This design was run with modified .lib files in place of the original ASAP7 PDK's. Gate delays, capacitances and power were changed (see the excerpt below), so these are not the results of the original ASAP7. The PDK's .lef, .gds and wire RC files are unchanged.

### src/rtl/rptr_handler_fwft.sv
// rptr_handler_fwft
//   Read-side pointer handler for the async FIFO, clocked by rclk.
//   Keeps the binary/Gray read pointers and detects empty against the
//   synchronised Gray write pointer. It drives the memory read port and
//   presents the head word first-word-fall-through from the memory's
//   registered output. It also reports fill level, almost-empty and a
//   sticky underflow flag.
//
// Ports
//   rclk, rrst_n   read clock, asynchronous active-low reset
//   r_en           consumer pop (honoured only while rd_valid)
//   g_wptr_sync    Gray write pointer, already synchronised into rclk
//   b_rptr/g_rptr  binary / Gray read pointers (registered)
//   mem_raddr      memory read address
//   mem_re         memory read enable (memory registers its output on it)
//   mem_rdata      registered memory output
//   rd_data        FWFT head word, meaningful while rd_valid
//   rd_valid       head word present; empty is its inverse
//   fill_level     words available to the reader (registered, one cycle late)
//   almost_empty   fill_level <= AE_LEVEL (registered with fill_level)
//   underflow      sticky, set by r_en while no head word is present
module rptr_handler_fwft #(
    parameter int PTR_WIDTH  = 3,
    parameter int DATA_WIDTH = 8,
    parameter int AE_LEVEL   = 1
) (
    input  logic                  rclk,
    input  logic                  rrst_n,
    input  logic                  r_en,
    input  logic [PTR_WIDTH:0]    g_wptr_sync,
    output logic [PTR_WIDTH:0]    b_rptr,
    output logic [PTR_WIDTH:0]    g_rptr,
    output logic [PTR_WIDTH-1:0]  mem_raddr,
    output logic                  mem_re,
    input  logic [DATA_WIDTH-1:0] mem_rdata,
    output logic [DATA_WIDTH-1:0] rd_data,
    output logic                  rd_valid,
    output logic                  empty,
    output logic [PTR_WIDTH+1:0]  fill_level,
    output logic                  almost_empty,
    output logic                  underflow
);

    localparam logic [PTR_WIDTH+1:0] AE_THRESH = AE_LEVEL[PTR_WIDTH+1:0];

    logic                 ptr_empty;
    logic                 pop;
    logic [PTR_WIDTH:0]   b_next;
    logic [PTR_WIDTH:0]   b_wptr;
    logic [PTR_WIDTH:0]   diff;
    logic [PTR_WIDTH+1:0] fill_next;
    logic                 ae_next;

    // ptr_empty means nothing is left in memory beyond the head word.
    assign ptr_empty = (g_rptr == g_wptr_sync);
    assign pop       = r_en & rd_valid;
    // Refill the output stage when it is empty or being drained this cycle.
    assign mem_re    = !ptr_empty & (!rd_valid | pop);
    assign b_next    = b_rptr + {{PTR_WIDTH{1'b0}}, 1'b1};
    assign mem_raddr = b_rptr[PTR_WIDTH-1:0];
    assign rd_data   = mem_rdata;
    assign empty     = !rd_valid;

    // Gray to binary: each binary bit is the XOR of all Gray bits at or above it.
    always_comb begin
        b_wptr = '0;
        for (int unsigned i = 0; i <= PTR_WIDTH; i++) begin
            b_wptr[i] = ^(g_wptr_sync >> i);
        end
    end

    // The head word has already left memory, so it is added on top of the
    // pointer difference; the range therefore reaches 2**PTR_WIDTH + 1.
    always_comb begin
        diff      = b_wptr - b_rptr;
        fill_next = {1'b0, diff} + {{(PTR_WIDTH+1){1'b0}}, rd_valid};
        ae_next   = (fill_next <= AE_THRESH);
    end

    always_ff @(posedge rclk or negedge rrst_n) begin
        if (!rrst_n) begin
            b_rptr       <= '0;
            g_rptr       <= '0;
            rd_valid     <= 1'b0;
            fill_level   <= '0;
            almost_empty <= 1'b1;
            underflow    <= 1'b0;
        end else begin
            if (mem_re) begin
                b_rptr <= b_next;
                g_rptr <= (b_next >> 1) ^ b_next;
            end

            if (mem_re) begin
                rd_valid <= 1'b1;
            end else if (pop) begin
                rd_valid <= 1'b0;
            end

            fill_level   <= fill_next;
            almost_empty <= ae_next;

            if (r_en && !rd_valid) begin
                underflow <= 1'b1;
            end
        end
    end

endmodule

### config.mk
export PLATFORM = asap7
export DESIGN_NAME = rptr_handler_fwft
export DESIGN_NICKNAME = d
export VERILOG_FILES = /design/src/rtl/rptr_handler_fwft.sv
export SDC_FILE = /design/constraint.sdc
export NUM_CORES = 1
export LEC_CHECK = 0
export BC_NLDM_LIB_FILES = /design/modified/asap7sc7p5t_AO_RVT_FF_nldm_211120.lib /design/modified/asap7sc7p5t_INVBUF_RVT_FF_nldm_220122.lib /design/modified/asap7sc7p5t_OA_RVT_FF_nldm_211120.lib /design/modified/asap7sc7p5t_SIMPLE_RVT_FF_nldm_211120.lib /design/modified/asap7sc7p5t_SEQ_RVT_FF_nldm_220123.lib
export BUFFER_PORTS_ARGS = -buffer_cell BUFx2_ASAP7_75t_R
export CORE_ASPECT_RATIO = 1.75
export CORE_UTILIZATION = 45
export CORNER = BC
export CTS_BUF_LIST = BUFx8_ASAP7_75t_R BUFx16f_ASAP7_75t_R
export DETAILED_ROUTE_END_ITERATION = 6
export PLACE_DENSITY = 0.75
export SLEW_MARGIN = 20
export SYNTH_ARGS = -nofsm -noshare
export SYNTH_HDL_FRONTEND = slang
export SYNTH_SLANG_ARGS = --single-unit
### constraint.sdc
# times in ps, capacitances in fF
create_clock -name rclk -period 252 [get_ports rclk]
set_clock_uncertainty 5 [all_clocks]
set_input_delay 12.6 -clock rclk [delete_from_list [all_inputs] [get_ports rclk]]
set_output_delay 12.6 -clock rclk [all_outputs]
set_load 5 [all_outputs]
### asap7_excerpts/config.mk
# Some lines of asap7/config.mk
# The design's config.mk overrides what is set with ?=.
export DONT_USE_CELLS          = *x1p*_ASAP7* *xp*_ASAP7*
export DONT_USE_CELLS          += SDF* ICG*
export IO_PLACER_H             ?= M4
export IO_PLACER_V             ?= M5
export PLACE_DENSITY ?= 0.60
export MIN_ROUTING_LAYER       ?= M2
export MIN_CLK_ROUTING_LAYER   ?= M4
export MAX_ROUTING_LAYER       ?= M7
### asap7_excerpts/tech.lef
# Some lines of asap7/lef/asap7_tech_1x_201209.lef
LAYER M2
  TYPE ROUTING ;
  DIRECTION HORIZONTAL ;
  WIDTH 0.018 ;
  PITCH 0.045 0.036 ;
END M2
LAYER M3
  TYPE ROUTING ;
  DIRECTION VERTICAL ;
  PITCH 0.036 ;
  WIDTH 0.018 ;
END M3
LAYER M4
  TYPE ROUTING ;
  DIRECTION HORIZONTAL ;
  PITCH 0.048 ;
  WIDTH 0.024 ;
END M4
LAYER M5
  TYPE ROUTING ;
  DIRECTION VERTICAL ;
  PITCH 0.048 ;
  WIDTH 0.024 ;
END M5
LAYER M6
  TYPE ROUTING ;
  DIRECTION HORIZONTAL ;
  PITCH 0.064 ;
  WIDTH 0.032 ;
END M6
LAYER M7
  TYPE ROUTING ;
  DIRECTION VERTICAL ;
  PITCH 0.064 ;
  WIDTH 0.032 ;
  TYPE ROUTING ;
  DIRECTION VERTICAL ;
END M7
# Some lines of asap7/lef/asap7sc7p5t_28_R_1x_220121a.lef
SITE asap7sc7p5t
  CLASS CORE ;
  SIZE 0.054 BY 0.270 ;
END asap7sc7p5t
### asap7_excerpts/setRC.tcl
# Some lines of asap7/setRC.tcl
# kohm/um and fF/um, for estimates until the routed wires are extracted.
set_layer_rc -layer M2 -resistance 4.62311E-02 -capacitance 1.84542E-01
set_layer_rc -layer M3 -resistance 3.63251E-02 -capacitance 1.53955E-01
set_layer_rc -layer M4 -resistance 2.03083E-02 -capacitance 1.89434E-01
set_layer_rc -layer M5 -resistance 1.93005E-02 -capacitance 1.71593E-01
set_layer_rc -layer M6 -resistance 1.18619E-02 -capacitance 1.76146E-01
set_layer_rc -layer M7 -resistance 1.25311E-02 -capacitance 1.47030E-01
set_wire_rc -signal -resistance 3.23151E-02 -capacitance 1.73323E-01
set_wire_rc -clock -resistance 5.13971E-02 -capacitance 1.44549E-01
### asap7_excerpts/modified/cells.lib
/* modified .lib (not the original values) */
/* Excerpt of the modified library that the flow read. It holds, for a selection of cell families,
   the type with the most total area after synthesis (run 1). Some cells of the worst setup path
   after synthesis (run 1) are included. Delay tables are given for some arcs of that path, cut to
   the rows and columns near its slews and loads. Where several tables fit an arc's edges, the
   slowest sets its delay; tables that set no delay on this path are left out. The other tables are
   samples, cut to their first index points. All files have the units and conditions of the first.
   Everything else is left out. */
/* /design/modified/asap7sc7p5t_AO_RVT_FF_nldm_211120.lib (modified) */
library (asap7sc7p5t_AO_RVT_FF_nldm_211120) {
  delay_model : table_lookup;
  capacitive_load_unit (1,ff);
  leakage_power_unit : "1pW";
  time_unit : "1ps";
  voltage_unit : "1V";
  nom_voltage : 0.77;
  lu_table_template (delay_template_7x7_x1) {
    variable_1 : input_net_transition;
    variable_2 : total_output_net_capacitance;
  }
  cell (AO21x1_ASAP7_75t_R) {
    area : 0.08748;
    leakage_power () {
      value : 77.9143;
    }
    pin (Y) {
      direction : output;
      function : "(A1 * A2) + (B)";
      timing () {
        related_pin : "A1";
        timing_sense : positive_unate;
        timing_type : combinational;
        cell_rise (delay_template_7x7_x1) {
          index_1 ("5, 10, 20");
          index_2 ("0.72, 1.44, 2.88");
          values ( \
            "8.24469, 9.76565, 12.4899", \
            "8.83174, 10.3552, 13.0759", \
            "9.80371, 11.355, 14.1046" \
          );
        }
      }
    }
    pin (A1) {
      direction : input;
      capacitance : 0.73781;
      rise_capacitance : 0.73781;
      fall_capacitance : 0.7278;
    }
    pin (A2) {
      direction : input;
      capacitance : 0.754666;
      rise_capacitance : 0.754666;
      fall_capacitance : 0.754461;
    }
    pin (B) {
      direction : input;
      capacitance : 0.755011;
      rise_capacitance : 0.745913;
      fall_capacitance : 0.755011;
    }
  }
}
/* /design/modified/asap7sc7p5t_INVBUF_RVT_FF_nldm_220122.lib (modified) */
library (asap7sc7p5t_INVBUF_RVT_FF_nldm_211120) {
  lu_table_template (delay_template_7x7_x1) {
    variable_1 : input_net_transition;
    variable_2 : total_output_net_capacitance;
  }
  power_lut_template (power_template_7x7_x1) {
    variable_1 : input_transition_time;
    variable_2 : total_output_net_capacitance;
  }
  cell (BUFx2_ASAP7_75t_R) {
    area : 0.0729;
    leakage_power () {
      value : 112.202;
    }
    pin (Y) {
      direction : output;
      function : "A";
      timing () {
        related_pin : "A";
        timing_sense : positive_unate;
        timing_type : combinational;
        cell_rise (delay_template_7x7_x1) {
          index_1 ("5, 10");
          index_2 ("1.44, 2.88");
          values ( \
            "12.448, 14.6914", \
            "13.9437, 16.1814" \
          );
        }
      }
      internal_power () {
        related_pin : "A";
        rise_power (power_template_7x7_x1) {
          index_1 ("5, 10, 20");
          index_2 ("1.44, 2.88, 5.76");
          values ( \
            "0.14645, 0.153133, 0.160226", \
            "0.142066, 0.147885, 0.154638", \
            "0.138344, 0.14241, 0.146027" \
          );
        }
      }
    }
    pin (A) {
      direction : input;
      capacitance : 0.588583;
      rise_capacitance : 0.588583;
      fall_capacitance : 0.58824;
    }
  }
  cell (INVx1_ASAP7_75t_R) {
    area : 0.04374;
    leakage_power () {
      value : 38.161;
    }
    pin (Y) {
      direction : output;
      function : "!A";
      timing () {
        related_pin : "A";
        timing_sense : negative_unate;
        timing_type : combinational;
        cell_rise (delay_template_7x7_x1) {
          index_1 ("5, 10, 20");
          index_2 ("0.72, 1.44");
          values ( \
            "4.83918, 6.67921", \
            "6.21629, 8.24607", \
            "8.16516, 10.8613" \
          );
        }
      }
    }
    pin (A) {
      direction : input;
      capacitance : 0.984551;
      rise_capacitance : 0.984496;
      fall_capacitance : 0.984551;
    }
  }
}
/* /design/modified/asap7sc7p5t_OA_RVT_FF_nldm_211120.lib (modified) */
library (asap7sc7p5t_OA_RVT_FF_nldm_211120) {
  lu_table_template (delay_template_7x7_x1) {
    variable_1 : input_net_transition;
    variable_2 : total_output_net_capacitance;
  }
  cell (OA21x2_ASAP7_75t_R) {
    area : 0.10206;
    leakage_power () {
      value : 188.245;
    }
    pin (Y) {
      direction : output;
      function : "(A1 * B) + (A2 * B)";
      timing () {
        related_pin : "A1";
        timing_sense : positive_unate;
        timing_type : combinational;
        cell_rise (delay_template_7x7_x1) {
          index_1 ("5, 10");
          index_2 ("1.44, 2.88");
          values ( \
            "11.3617, 13.2", \
            "12.4233, 14.262" \
          );
        }
      }
    }
    pin (A1) {
      direction : input;
      capacitance : 0.853333;
      rise_capacitance : 0.841966;
      fall_capacitance : 0.853333;
    }
    pin (A2) {
      direction : input;
      capacitance : 0.894916;
      rise_capacitance : 0.894916;
      fall_capacitance : 0.894821;
    }
    pin (B) {
      direction : input;
      capacitance : 0.878123;
      rise_capacitance : 0.878123;
      fall_capacitance : 0.868368;
    }
  }
}
/* /design/modified/asap7sc7p5t_SIMPLE_RVT_FF_nldm_211120.lib (modified) */
library (asap7sc7p5t_SIMPLE_RVT_FF_nldm_250407) {
  lu_table_template (delay_template_7x7) {
    variable_1 : input_net_transition;
    variable_2 : total_output_net_capacitance;
  }
  power_lut_template (power_template_7x7) {
    variable_1 : input_transition_time;
    variable_2 : total_output_net_capacitance;
  }
  cell (AND2x2_ASAP7_75t_R) {
    area : 0.08748;
    cell_leakage_power : 81.3367;
    leakage_power () {
      value : 81.3367;
    }
    pin (Y) {
      direction : output;
      function : "(A * B)";
      timing () {
        related_pin : "A";
        timing_sense : positive_unate;
        timing_type : combinational;
        cell_rise (delay_template_7x7) {
          index_1 ("5, 10, 20");
          index_2 ("1.44, 2.88");
          values ( \
            "9.52887, 11.1605", \
            "10.1649, 11.795", \
            "11.3, 12.9387" \
          );
        }
      }
    }
    pin (A) {
      direction : input;
      capacitance : 0.672977;
      rise_capacitance : 0.672977;
      fall_capacitance : 0.659541;
    }
    pin (B) {
      direction : input;
      capacitance : 0.686643;
      rise_capacitance : 0.685605;
      fall_capacitance : 0.686643;
    }
  }
  cell (FAx1_ASAP7_75t_R) {
    area : 0.20412;
    cell_leakage_power : 260.32;
    leakage_power () {
      value : 260.32;
    }
    pin (CON) {
      direction : output;
      function : "(!A * !B) + (!A * !CI) + (!B * !CI)";
    }
    pin (SN) {
      direction : output;
      function : "(A * B * !CI) + (A * !B * CI) + (!A * B * CI) + (!A * !B * !CI)";
      timing () {
        related_pin : "B";
        timing_sense : positive_unate;
        timing_type : combinational;
        when : "(!A * CI)";
        cell_fall (delay_template_7x7) {
          index_1 ("10, 20, 40");
          index_2 ("2.88, 5.76");
          values ( \
            "50.1543, 82.5932", \
            "52.913, 85.4029", \
            "58.6416, 91.2168" \
          );
        }
      }
    }
    pin (A) {
      direction : input;
      capacitance : 2.63583;
      rise_capacitance : 2.63583;
      fall_capacitance : 2.63341;
    }
    pin (B) {
      direction : input;
      capacitance : 2.89215;
      rise_capacitance : 2.88794;
      fall_capacitance : 2.89215;
    }
    pin (CI) {
      direction : input;
      capacitance : 2.13016;
      rise_capacitance : 2.12726;
      fall_capacitance : 2.13016;
    }
  }
  cell (NAND2x1_ASAP7_75t_R) {
    area : 0.08748;
    cell_leakage_power : 142.394;
    leakage_power () {
      value : 142.394;
    }
    pin (Y) {
      direction : output;
      function : "(!A) + (!B)";
      timing () {
        related_pin : "B";
        timing_sense : negative_unate;
        timing_type : combinational;
        cell_rise (delay_template_7x7) {
          index_1 ("5, 10, 20, 40");
          index_2 ("1.44, 2.88");
          values ( \
            "7.64712, 11.295", \
            "9.12308, 12.779", \
            "11.8128, 15.8836", \
            "15.6308, 20.975" \
          );
        }
      }
    }
    pin (A) {
      direction : input;
      capacitance : 1.3703;
      rise_capacitance : 1.3703;
      fall_capacitance : 1.32754;
    }
    pin (B) {
      direction : input;
      capacitance : 1.3723;
      rise_capacitance : 1.37025;
      fall_capacitance : 1.3723;
    }
  }
  cell (NOR2x1_ASAP7_75t_R) {
    area : 0.08748;
    cell_leakage_power : 59.176;
    leakage_power () {
      value : 59.176;
    }
    pin (Y) {
      direction : output;
      function : "(!A * !B)";
      timing () {
        related_pin : "A";
        timing_sense : negative_unate;
        timing_type : combinational;
        cell_rise (delay_template_7x7) {
          index_1 ("5, 10");
          index_2 ("0.72, 1.44, 2.88");
          values ( \
            "4.94239, 6.31843, 9.00979", \
            "5.83015, 7.25011, 9.95494" \
          );
        }
      }
    }
    pin (A) {
      direction : input;
      capacitance : 1.11123;
      rise_capacitance : 1.07381;
      fall_capacitance : 1.11123;
    }
    pin (B) {
      direction : input;
      capacitance : 1.12627;
      rise_capacitance : 1.12627;
      fall_capacitance : 1.12427;
    }
  }
  cell (OR2x2_ASAP7_75t_R) {
    area : 0.08748;
    cell_leakage_power : 190.102;
    leakage_power () {
      value : 190.102;
    }
    pin (Y) {
      direction : output;
      function : "(A) + (B)";
      timing () {
        related_pin : "B";
        timing_sense : positive_unate;
        timing_type : combinational;
        cell_fall (delay_template_7x7) {
          index_1 ("5, 10, 20");
          index_2 ("2.88, 5.76");
          values ( \
            "16.6183, 20.2689", \
            "17.9489, 21.5975", \
            "20.6327, 24.2897" \
          );
        }
      }
    }
    pin (A) {
      direction : input;
      capacitance : 0.562637;
      rise_capacitance : 0.550281;
      fall_capacitance : 0.562637;
    }
    pin (B) {
      direction : input;
      capacitance : 0.560601;
      rise_capacitance : 0.560601;
      fall_capacitance : 0.560042;
    }
  }
  cell (TIEHIx1_ASAP7_75t_R) {
    area : 0.04374;
    cell_leakage_power : 0.761064;
    leakage_power () {
      value : 0.761064;
    }
    pin (H) {
      direction : output;
      function : "1";
    }
  }
  cell (XNOR2x2_ASAP7_75t_R) {
    area : 0.16038;
    cell_leakage_power : 251.615;
    leakage_power () {
      value : 251.615;
    }
    pin (Y) {
      direction : output;
      function : "(A * B) + (!A * !B)";
      timing () {
        related_pin : "A";
        timing_sense : negative_unate;
        timing_type : combinational;
        when : "!B";
        cell_fall (delay_template_7x7) {
          index_1 ("10, 20");
          index_2 ("1.44, 2.88");
          values ( \
            "18.6088, 20.464", \
            "20.328, 22.1751" \
          );
        }
      }
      internal_power () {
        related_pin : "B";
        rise_power (power_template_7x7) {
          index_1 ("5, 10");
          index_2 ("1.44, 2.88");
          values ( \
            "0.64063, 0.65074", \
            "0.63451, 0.644015" \
          );
        }
      }
    }
    pin (A) {
      direction : input;
      capacitance : 1.0606;
      rise_capacitance : 1.05431;
      fall_capacitance : 1.0606;
    }
    pin (B) {
      direction : input;
      capacitance : 0.994053;
      rise_capacitance : 0.994053;
      fall_capacitance : 0.899853;
    }
  }
}
/* /design/modified/asap7sc7p5t_SEQ_RVT_FF_nldm_220123.lib (modified) */
library (asap7sc7p5t_SEQ_RVT_FF_nldm_220123) {
  lu_table_template (delay_template_7x7) {
    variable_1 : input_net_transition;
    variable_2 : total_output_net_capacitance;
  }
  power_lut_template (passive_power_template_7x1) {
    variable_1 : input_transition_time;
  }
  cell (DFFASRHQNx1_ASAP7_75t_R) {
    area : 0.37908;
    leakage_power () {
      value : 274.566;
    }
    pin (QN) {
      direction : output;
      function : "IQN";
      timing () {
        related_pin : "CLK";
        timing_sense : non_unate;
        timing_type : rising_edge;
        cell_rise (delay_template_7x7) {
          index_1 ("5, 10");
          index_2 ("0.72, 1.44");
          values ( \
            "23.6441, 25.9045", \
            "24.6138, 26.8806" \
          );
        }
      }
    }
    pin (CLK) {
      direction : input;
      capacitance : 0.553467;
      rise_capacitance : 0.553467;
      fall_capacitance : 0.553254;
      internal_power () {
        when : "(!D * !RESETN * !SETN * !QN)";
        rise_power (passive_power_template_7x1) {
          index_1 ("5, 10");
          values ( \
            "0.2007, 0.197796" \
          );
        }
      }
    }
    pin (D) {
      direction : input;
      capacitance : 0.685772;
      rise_capacitance : 0.685772;
      fall_capacitance : 0.682562;
    }
    pin (RESETN) {
      direction : input;
      capacitance : 0.8832;
      rise_capacitance : 0.8832;
      fall_capacitance : 0.880333;
    }
    pin (SETN) {
      direction : input;
      capacitance : 1.28091;
      rise_capacitance : 1.27832;
      fall_capacitance : 1.28091;
    }
    ff (IQN,IQNN) {
      clear : "!SETN";
      clocked_on : "CLK";
      next_state : "!D";
      preset : "!RESETN";
    }
  }
}
Results with the modified .lib:
# Word-level counts from Yosys, hierarchy flattened
# Cells that the tools add are included.
# Widths: inputs -> output; s select.
[totals]
ff_bits = 16
in_bits = 15
out_inout_bits = 29
elab_cells = 25
[op_classes]
n_addsub = 3
magnitude_cmp = 1
n_eq_ne = 1
muxes = 2
bitwise = 4
n_reduce_logical = 8
[op_table]
columns = ["operator", "n"]
rows = [
  ["$reduce_xor 4->1", 4],
  ["$add 4x1->5", 1],
  ["$le 5x1->1 const B", 1],
  ["$add 4x1->4 const B", 1],
  ["$eq 4x4->1", 1],
  ["$sub 4x4->4", 1],
  ["$xor 3x4->4", 1],
  ["$and 1x1->1", 2],
  ["$logic_not 1->1", 2],
  ["$mux 1", 2],
  ["$reduce_bool 2->1", 1],
  ["$logic_and 1x1->1", 1],
  ["$or 1x1->1", 1],
]

# Longest topological paths before layout
# Gate-level depths: netlist (run 1).
[logic_depth]
ltp_word = 4
ltp_mapped = 10
ltp_nobuf = 10

# Worst setup path after synthesis (run 1)
# Ideal clock, no wire load.
[synth_timing]
path_type = "input to register"
startpoint = "in g_wptr_sync[3]"
endpoint = "reg fill_level[3]"
setup_time_ps = 9.3
arrival_ps = 206.0
required_ps = 237.7
path_slack_ps = 31.7
stages = 7
path_buffers = 0
path_cell_list = "XOR2x2 -> XNOR2x2 -> OR2x2 -> FAx1 -> OR5x1 -> NAND2x1 -> XOR2x2"
[synth_via]
elab_chain_len = 3
word_cells_on_any_way = 6
cone_classes = "2 x add/sub; 4 x reduce/logical"
[synth_lines]
columns = ["element", "line", "source"]
rows = [
  ["start: declaration", "30", "input logic [PTR_WIDTH:0] g_wptr_sync,"],
  ["$reduce_xor 4->1", "68", "b_wptr[i] = ^(g_wptr_sync >> i);"],
  ["$sub 4x4->4 *", "75", "diff = b_wptr - b_rptr;"],
  ["$add 4x1->5 *", "76", "fill_next = {1'b0, diff} + {{(PTR_WIDTH+1){1'b0}}, rd_valid};"],
  ["named net fill_next[3]", "51", "logic [PTR_WIDTH+1:0] fill_next;"],
  ["end signal: assignment", "100", "fill_level <= fill_next;"],
  ["end: declaration", "39", "output logic [PTR_WIDTH+1:0] fill_level,"],
]
# Mark *: on every way through the listed nets, which the timed path passes. The rest lies on a longest branch.
# A chain may end at the register's enable or synchronous reset.

# Worst setup path in the final report (run 1)
[layout_timing]
startpoint = "reg b_rptr[0]"
endpoint = "reg fill_level[3]"
[layout_via]
elab_chain_len = 2
[layout_lines]
columns = ["element", "line", "source"]
rows = [
  ["start: declaration", "31", "output logic [PTR_WIDTH:0] b_rptr,"],
  ["start signal: assignment", "90", "b_rptr <= b_next;"],
  ["$sub 4x4->4", "75", ""],
  ["$add 4x1->5", "76", ""],
  ["named net fill_next[3]", "51", ""],
]
# The timed path passes the listed nets, and every way through them passes these cells.

# Use of the excerpt's cells after synthesis (run 1)
[synth_cell_usage]
columns = ["cell", "n", "total_area_um2"]
rows = [
  ["DFFASRHQNx1", 15, 5.686],
  ["XNOR2x2", 11, 1.764],
  ["BUFx2", 15, 1.094],
  ["INVx1", 19, 0.831],
  ["OA21x2", 7, 0.714],
  ["AND2x2", 4, 0.350],
  ["AO21x1", 4, 0.350],
  ["NAND2x1", 3, 0.262],
  ["OR2x2", 3, 0.262],
  ["FAx1", 1, 0.204],
  ["NOR2x1", 1, 0.087],
  ["TIEHIx1", 1, 0.044],
  ["other types (12)", 23, 2.887],
  ["all cells", 107, 14.536],
]

# Worst setup path after synthesis (run 1), arc by arc
# Ideal clock, no wire load.
[synth_launch]
path_type = "input to register"
input_arrival_ps = 12.6
[synth_arcs]
columns = ["cell", "arc", "edge_in_out", "input_slew_ps", "load_cap_fF", "cell_delay_ps"]
rows = [
  ["XOR2x2", "B->Y", "fall->rise", 0.0, 7.79, 23.1],
  ["XNOR2x2", "A->Y", "rise->fall", 19.7, 0.56, 19.1],
  ["OR2x2", "B->Y", "fall->fall", 4.6, 2.89, 16.5],
  ["FAx1", "B->SN", "fall->fall", 10.4, 4.61, 69.7],
  ["OR5x1", "B->Y", "fall->fall", 63.0, 1.37, 36.7],
  ["NAND2x1", "B->Y", "fall->rise", 14.1, 1.57, 10.6],
  ["XOR2x2", "A->Y", "rise->rise", 13.7, 0.69, 17.7],
]
[synth_path_end]
arrival_ps = 206.0
required_ps = 237.7
path_slack_ps = 31.7

Results with the modified .lib:
==> reports/qor.txt, run 1 <==
Slew HR - 83.3%
Port Buffer Count - 27
most frequent cells in the layout - BUFx2, INVx1, DFFASRHQNx1, TIEHIx1, XNOR2x2
number of routed nets with antenna violations - 0
fraction of the yosys area taken by sequential cells - 39.1%
Hold Vio Cnt, Final - 2
Synth Cell Area - 14.5 sq um
Area Overhead vs Synth - 26.7%
most common cell after layout, fill and taps aside - BUFx2
Iter 0 DRT Violations - 8
setup bufs post-CTS - 0
Vias/cell - 4.68
YS warnings - 1
RePlAce Congestion - 0.536
CTS sink cnt - 15
row cnt - 27
clk buf depth - 2
highest clock rate - 5.27 GHz
Setup crit start kind - flip-flop
WL per Instance - 1.23 um
failing checks - hold timing
pwr/cell area - 35,800 mW/mm^2
Die Area - 59.9 sq um
antenna fix cells - 0
maximum vdd ir drop - 8.43 mV
global-route wire length before repair - 399 um
clock slew at reported path FFs - 10 ps
RSZ-0062 raised after global routing - no
fin crit period - 190 ps
outcome - complete, but fails checks
Core Box Area - 31.1 sq um
CP max FO - 8
Worst Max-Slew Pin Slew - 53.3 ps
Num CTS Buffers - 3
leakage power - 14.7 nW
Async SR Flop Fraction - 100%
setup TNS - 0 ps
Fin Hold WS - -0.212 ps
fin crit share - 75.2%
Synth cell types - 24
largest net degree at the start of global routing - 16
Filler cells - 184
# IOs - 44
GRT Overall Usage - 5.34%
Slew Limit Fails - 0
wirelength, routed - 239 um
synthesized area per cell - 0.136 sq um
GRT overflow - 0
root buf cell - BUFx8
multi-input logic area - 6.77 sq um
Top FF cell, synth - DFFASRHQNx1
Syn Inst Count - 107
Req. time, crit path - 270 ps
DP HPWL - 199 um
Max H-tree Level - 1
share of cells above drive strength 1 - 50.0%
Post-CTS Resized - 0
vias after detailed routing - 907
nets@finish - 157
WS Path Type - flip-flop to flip-flop
Synth Register Bits - 15
Worst-Skew Late Latency - 32 ps
number of max-cap violations - 0
vias in the first global route - 954
Initial Util - 46.7%
Die Y - 9.52 um
Crit path arrival time - 208 ps
Die Width - 6.30 um
Final Util - 59.2%
TritonRoute pass-1 iters - 4
worst min path class - primary input to async pin
TritonCTS clock tree - done
DRC - 0
crit end category - flip-flop
Reg area - 5.69 sq um
final setup fails - 0
worst max-delay path, stage by stage, from the launching register on:
cell and delay [ps]:
DFFASRHQNx1 40, OR2x2 23, FAx1 46, INVx1 12
AND4x1 16, NAND2x1 7, NAND2x1 11, XOR2x2 18
routing by layer:
| layer | vias to the layer above | GRT usage [%] | wire [um] |
|---|---|---|---|
| M4 | 26 | 2.87 | 24 |
| M1 | 353 | - | - |
| M2 | 480 | 7.43 | 66 |
| M6 | 0 | 0.219 | 0 |
| M3 | 44 | 12.5 | 132 |
| M5 | 4 | 2.97 | 15 |
| M7 | - | 0 | 0 |
repair_timing:
action,CTS,global route
hold buffers,2,0
setup endpoints to repair,0,0
hold endpoints to repair,17,0
cells by family (layout without fill, tap and decap cells):
| group | after synthesis | after routing | share of synthesized area (%) |
|---|---|---|---|
| AOI/OAI and AO/OA | 14 | 14 | 9.73 |
| xor gates and xnor gates | 20 | 20 | 22.5 |
| and+or+nand+nor | 19 | 19 | 12.0 |
| other | 1 | 15 | 0.301 |
| DFF | 15 | 15 | 39.1 |
| adders and majority gates | 2 | 2 | 2.31 |
| buffers and inverters | 36 | 55 | 14.0 |
final timing paths:
kind	startpoint	end	slack [ps]	cells past startpoint
hold reg to reg	underflow	underflow	27	2
hold / removal	rrst_n	fill_level[1]	-0.2	2
setup / recovery	b_rptr[0]	fill_level[3]	62	7
max in group asynchronous	rrst_n	almost_empty	224	2
setup reg to reg	b_rptr[0]	fill_level[3]	62	7
min in group rclk	r_en	underflow	3	3
registers in the layout (all words and copies together) (netlist names):
| register | cells |
|---|---|
| fill_level | 5 |
| b_rptr | 4 |
| g_rptr | 3 |
| almost_empty | 1 |
| rd_valid | 1 |
| underflow | 1 |
per-stage QoR:
| step | total power, W | setup slack, ps | std cells | cell area [sq um] |
|---|---|---|---|---|
| global route | 0.000687 | 58.8 | 194 | 18.4 |
| finish | 0.000660 | 62.4 | 194 | 18.4 |
| global placement | 0.000586 | 43.9 | 188 | 17.7 |
| detailed placement | 0.000593 | 39.4 | 188 | 17.7 |
| CTS | 0.000664 | 64.3 | 194 | 18.4 |
| floorplan | 0.000528 | 31.7 | 121 | 15.1 |
cell type report:
type / instances / area share (%)
clock buffers: 3 / 2.85
clock inverters: 1 / 0.317
inverters: 21 / 5.15
multi-input cells: 55 / 36.7
flip-flops and latches: 15 / 30.9
well taps: 54 / 8.55
tie cells: 15 / 3.56
repair buffers: 30 / 12.0
report_power, final:
| part | leakage (nW) | total [W] | internal [W] | switching [W] |
|---|---|---|---|---|
| logic | 11.5 | 0.000445 | 0.000168 | 0.000277 |
| clock network | 0.627 | 0.0000700 | 0.0000357 | 0.0000343 |
| registers | 2.55 | 0.000145 | 0.0000946 | 0.0000503 |
| total | 14.7 | 0.000660 | 0.000299 | 0.000361 |
synth_stat cells (2+ instances only):
library cell	instances	area [sq um]
INVx2	2	0.117
OR3x1	3	0.262
DFFASRHQNx1	15	5.69
XNOR2x1	4	0.700
OA21x2	7	0.714
BUFx2	15	1.09
OR2x2	3	0.262
NAND2x1	3	0.262
AND2x2	4	0.350
INVx1	19	0.831
AO21x1	4	0.350
XOR2x2	5	0.802
XNOR2x2	11	1.76
OAI21x1	2	0.233
Power figures use the tool's default switching activity.
==> inputs of run 2 (changes only) <==
Clock period 252 ps to 180 ps, I/O delays scaled along.
Results with the modified .lib:
==> run 2 against run 1 <==
The flow now finishes without violations. Utilization grew 3.9 points. Die area is the same. Routed wire length grew 8.4%. First-iteration DRC count grew 110%. Sequential power grew 28%. Register-to-register slack lost 54 ps. Cell count grew 6.7%. Total power grew 47%. Flip-flop and latch count is the same. Critical path type is now flip-flop to primary output. Largest cell class unchanged. Largest power group unchanged.
==> reports/qor.txt, run 2 (synthesized netlist as in run 1, its figures left out) <==
number of max-cap violations - 0 (unchanged)
total power - 0.000967 W (was 0.000660 W)
DRC - 0 (unchanged)
max FFs per register - 5 (unchanged)
largest net degree at the start of global routing - 15 (was 16)
CTS sink cnt - 15 (unchanged)
grt M4 use - 2.46% (was 2.87%)
highest clock rate - 5.73 GHz
setup bufs post-CTS - 0 (unchanged)
pwr/cell area - 49,300 mW/mm^2 (was 35,800 mW/mm^2)
GRT Overall Usage - 5.56% (was 5.34%)
wirelength, routed - 259 um (was 239 um)
Iter 0 DRT Violations - 17 (was 8)
Initial Util - 46.7% (unchanged)
DR WL M3 - 152 um (was 132 um)
DP HPWL - 212 um (was 199 um)
Vias/cell - 4.62 (was 4.68)
Hold Vio Cnt, Final - 0 (was 2)
outcome - finished clean (was complete, but fails checks)
Switching Fraction - 53.3% (was 54.8%)
Crit path arrival time - 161 ps (was 208 ps)
leakage power - 15.9 nW (was 14.7 nW)
number of routed nets with antenna violations - 0 (unchanged)
RSZ-0062 raised after global routing - no (unchanged)
biggest regs - fill_level x5, b_rptr x4, g_rptr x3 (unchanged)
most frequent cells in the layout - BUFx2, INVx1, DFFASRHQNx1, TIEHIx1, XNOR2x2 (unchanged)
RePlAce Congestion - 0.537 (was 0.536)
Most Crowded Layer GR - M3 (unchanged)
M2 usage - 7.86% (was 7.43%)
final setup fails - 0 (unchanged)
worst min path class - primary input to flip-flop (was primary input to async pin)
Req. time, crit path - 166 ps (was 270 ps)
antenna fix cells - 0 (unchanged)
Clock power frac - 11.4% (was 10.6%)
Slew HR - 84.0% (was 83.3%)
final setup margin - 5.49 ps (was 62.4 ps)
Seq pwr share - 19.1% (was 22.0%)
M4 WL - 24 um (unchanged)
TritonRoute pass-1 iters - 2 (was 4)
GRT overflow - 0 (unchanged)
clock slew at reported path FFs - 10 ps (about the same)
vias after detailed routing - 956 (was 907)
Setup crit start kind - flip-flop (unchanged)
Die Width - 6.30 um (unchanged)
Area Overhead vs Synth - 35.0% (was 26.7%)
CP max FO - 6 (was 8)
Comb pwr share - 69.4% (was 67.4%)
M3 Use GR - 14.0% (was 12.5%)
Slew Limit Fails - 0 (unchanged)
share of cells above drive strength 1 - 54.9% (was 50.0%)
Worst Max-Slew Pin Slew - 51.2 ps (was 53.3 ps)
wl on M2 - 70 um (was 66 um)
Power Internal - 0.000451 W (was 0.000299 W)
Num CTS Buffers - 3 (unchanged)
WL per Instance - 1.25 um (was 1.23 um)
most flop-heavy register - fill_level (unchanged)
Die Area - 59.9 sq um (unchanged)
nets@finish - 170 (was 157)
Max H-tree Level - 1 (unchanged)
Port Buffer Count - 27 (unchanged)
fin crit share - 97.0%
vias in the first global route - 993 (was 954)
Post-Place Setup Slack - -19.0 ps (was 39.4 ps)
fin crit period - 175 ps
Worst-Skew Late Latency - 32 ps (about the same)
TritonCTS clock tree - done (unchanged)
Die Y - 9.52 um (unchanged)
root buf cell - BUFx8 (unchanged)
row cnt - 27 (unchanged)
WS Path Type - flip-flop to primary output (was flip-flop to flip-flop)
global-route wire length before repair - 418 um (was 399 um)
crit end category - primary output (was flip-flop)
# IOs - 44 (unchanged)
Core Box Area - 31.1 sq um (unchanged)
most common cell after layout, fill and taps aside - BUFx2 (unchanged)
clk buf depth - 2 (unchanged)
maximum vdd ir drop - 12.9 mV (was 8.43 mV)
NetSw - 0.000516 W (was 0.000361 W)
## run 2: cell count changes in the layout (fill, tap and decap cells not counted)
cell   change
BUFx8      +1
BUFx3      +9
INVx1      -1
BUFx2      +4
## run 2: path summary, 6_finish.rpt
check                          start             to  slack (ps)  cells past startpoint
setup / recovery           g_rptr[2]         mem_re           5                      5
hold / removal                  r_en       rd_valid           3                      4
setup reg to reg           b_rptr[0]  fill_level[3]           8                      7
hold reg to reg            underflow      underflow          27                      2
max in group asynchronous     rrst_n      b_rptr[2]         127                      5
min in group asynchronous     rrst_n   almost_empty           4                      4
## run 2: worst max-delay path, cell delays in order (launching register included)
cell and delay (ps):
DFFASRHQNx1 29, XNOR2x2 19, OR4x2 31, OAI21x1 11, INVx2 14, BUFx2 22
## run 2: what timing repair did
action | 4_1_cts | 5_1_grt
resized for setup | 0 | 0
hold buffers | 6 | 0
endpoints found under the hold margin | 17 | 0
## run 2: routing by layer
metal	share of wire (%)	vias up
M4	9.3	28
M7	0	-
M5	4.6	0
M2	27	509
M1	-	381
M3	59	38
M6	0	0
## run 2: layout make-up
class	instances	area [sq um]
timing repair buffer	43	3.28
fill	186	11.5
sequential	15	5.69
clock buffer	4	0.700
tie	15	0.656
tap	54	1.57
multi-input combinational	55	6.77
inverter	21	0.962
## run 2: power by group through the flow
| stage | Sequential (W) | Clock [W] | Combinational (W) |
|---|---|---|---|
| after floorplan | 0.000178 | 0 | 0.000564 |
| after global placement | 0.000186 | 0 | 0.000661 |
| after detailed placement | 0.000187 | 0 | 0.000671 |
| after CTS | 0.000186 | 0.000111 | 0.000676 |
| after global routing | 0.000189 | 0.000115 | 0.000699 |
| final | 0.000185 | 0.000111 | 0.000672 |
## run 2: through the flow
step                      hold slack [ps]  cells  TNS (ps)  instance area [sq um]  util (%)
final                                2.99    207         0                   19.6      63.1
after global routing                 3.67    207         0                   19.6      63.1
after CTS                            2.69    207         0                   19.6      63.1
after detailed placement             13.1    197     -58.1                   18.5      59.4
after global placement               13.1    197     -33.6                   18.5      59.4
after floorplan                     -12.5    121     -94.8                   15.2         -
==> inputs of run 3 (changes only) <==
Settings changed: GPL_TIMING_DRIVEN set to 0.
Results with the modified .lib:
==> run 3 against run 2 <==
Clock power about the same. Routed wire length increased by 11%. Setup slack improved by 2.8 ps. Worst hold slack improved by 0.20 ps. Largest cell class unchanged.
==> reports/qor.txt, run 3 (synthesized netlist as in run 1, its figures left out) <==
worst min path class - primary input to flip-flop (unchanged)
fin crit period - 172 ps (was 175 ps)
Fin Hold WS - 3.18 ps (was 2.99 ps)
Setup crit start kind - flip-flop (unchanged)
clk buf depth - 2 (unchanged)
Post-CTS Resized - 0 (unchanged)
Crit path arrival time - 158 ps (was 161 ps)
DRC - 0 (unchanged)
TritonCTS clock tree - done (unchanged)
Filler cells - 181 (was 186)
GRT Overall Usage - 6.08% (was 5.56%)
TritonRoute pass-1 iters - 2 (unchanged)
final setup fails - 0 (unchanged)
DP HPWL - 234 um (was 212 um)
GRT overflow - 0 (unchanged)
fin crit share - 95.4% (was 97.0%)
post-route design area - 20.6 sq um (was 19.6 sq um)
# IOs - 44 (unchanged)
row cnt - 27 (unchanged)
leakage power - 16.5 nW (was 15.9 nW)
vias after detailed routing - 1,032 (was 956)
Die Y - 9.52 um (unchanged)
Die Area - 59.9 sq um (unchanged)
global-route wire length before repair - 444 um (was 418 um)
wirelength, routed - 287 um (was 259 um)
max FFs per register - 5 (unchanged)
maximum vdd ir drop - 10.6 mV (was 12.9 mV)
Port Buffer Count - 35 (was 27)
Core Box Area - 31.1 sq um (unchanged)
vias in the first global route - 1,097 (was 993)
CTS sink cnt - 15 (unchanged)
RSZ-0062 raised after global routing - no (unchanged)
Die Width - 6.30 um (unchanged)
root buf cell - BUFx8 (unchanged)
WS Path Type - flip-flop to primary output (unchanged)
Post-DP Area - 19.3 sq um (was 18.5 sq um)
most frequent cells in the layout - BUFx2, INVx1, DFFASRHQNx1, TIEHIx1, XNOR2x2 (unchanged)
highest clock rate - 5.82 GHz (was 5.73 GHz)
Area Overhead vs Synth - 41.8% (was 35.0%)
RePlAce Congestion - 0.529 (was 0.537)
most common cell after layout, fill and taps aside - BUFx2 (unchanged)
Slew HR - 85.3% (was 84.0%)
Req. time, crit path - 166 ps (about the same)
number of routed nets with antenna violations - 0 (unchanged)
Num CTS Buffers - 3 (unchanged)
share of cells above drive strength 1 - 58.9% (was 54.9%)
biggest regs - fill_level x5, b_rptr x4, g_rptr x3 (unchanged)
Worst Max-Slew Pin Slew - 47.0 ps (was 51.2 ps)
Max H-tree Level - 1 (unchanged)
Initial Util - 46.7% (unchanged)
number of max-cap violations - 0 (unchanged)
Worst-Skew Late Latency - 32 ps (about the same)
nets@finish - 185 (was 170)
antenna fix cells - 0 (unchanged)
Slew Limit Fails - 0 (unchanged)
CP max FO - 6 (unchanged)
Hold Vio Cnt, Final - 0 (unchanged)
clock slew at reported path FFs - 10 ps (about the same)
Vias/cell - 4.65 (was 4.62)
Iter 0 DRT Violations - 6 (was 17)
WL per Instance - 1.29 um (was 1.25 um)
most flop-heavy register - fill_level (unchanged)
crit end category - primary output (unchanged)
pwr/cell area - 47,800 mW/mm^2 (was 49,300 mW/mm^2)
largest net degree at the start of global routing - 15 (unchanged)
outcome - finished clean (unchanged)
## run 3: per-layer routing
layer,part of all wire (%),track usage (%),up-vias,routed length (um)
M1,-,-,408,-
M2,24,7.31,534,68
M3,59,15.3,61,168
M4,8.7,2.80,29,25
M5,8.7,3.82,0,25
M6,0,0,0,0
M7,0,0,-,0
## run 3: worst max-delay path, cell delays in order (launching register included)
cell         delay [ps]
DFFASRHQNx1          29
XNOR2x2              18
OR4x2                31
OAI21x1              11
INVx2                13
BUFx2                22
## run 3: cell type report
type                    count  area, sq um  area share [%]
plain buffers              14         1.02            4.95
inverters                  21        0.962            4.67
repair buffers             44         3.25            15.8
clock buffers               4        0.700            3.39
well taps                  54         1.57            7.64
flip-flops and latches     15         5.69            27.6
multi-input cells          55         6.77            32.8
tie cells                  15        0.656            3.18
## run 3: report_power, final
part           total, W  switching, W  internal, W  leakage [nW]
Sequential     0.000181     0.0000481     0.000132          2.55
Combinational  0.000693      0.000430     0.000263          13.2
Clock          0.000112     0.0000467    0.0000651         0.785
Total          0.000985      0.000524     0.000461          16.5
## run 3: worst paths after layout
kind,from,to,slack (ps),depth (start not counted)
worst max-delay path,g_rptr[2],mem_re,8,5
worst min-delay path,r_en,rd_valid,3,4
min in group asynchronous,rrst_n,almost_empty,5,4
max in group asynchronous,rrst_n,g_rptr[2],128,5
worst min register to register,underflow,underflow,28,2
worst max register to register,b_rptr[0],fill_level[3],16,8
## run 3: through the flow
stage / power [W] / setup WS, ps / setup TNS (ps) / instances / utilization, %
6_report: 0.000985 / 8.25 / 0 / 222 / 66.3
5_1_grt: 0.00102 / 3.99 / 0 / 222 / 66.3
4_1_cts: 0.000992 / 7.98 / 0 / 222 / 66.3
3_5_place_dp: 0.000859 / -67.1 / -246 / 210 / 62.0
3_3_place_gp: 0.000846 / -62.0 / -220 / 210 / 62.0
2_1_floorplan: 0.000742 / -36.6 / -94.8 / 121 / -
## run 3: repair_timing
| item | CTS | global route |
|---|---|---|
| setup buffers | 3 | 0 |
| endpoints found under the hold margin | 17 | 0 |
| hold buffers | 6 | 0 |
| setup endpoints to repair | 5 | 0 |
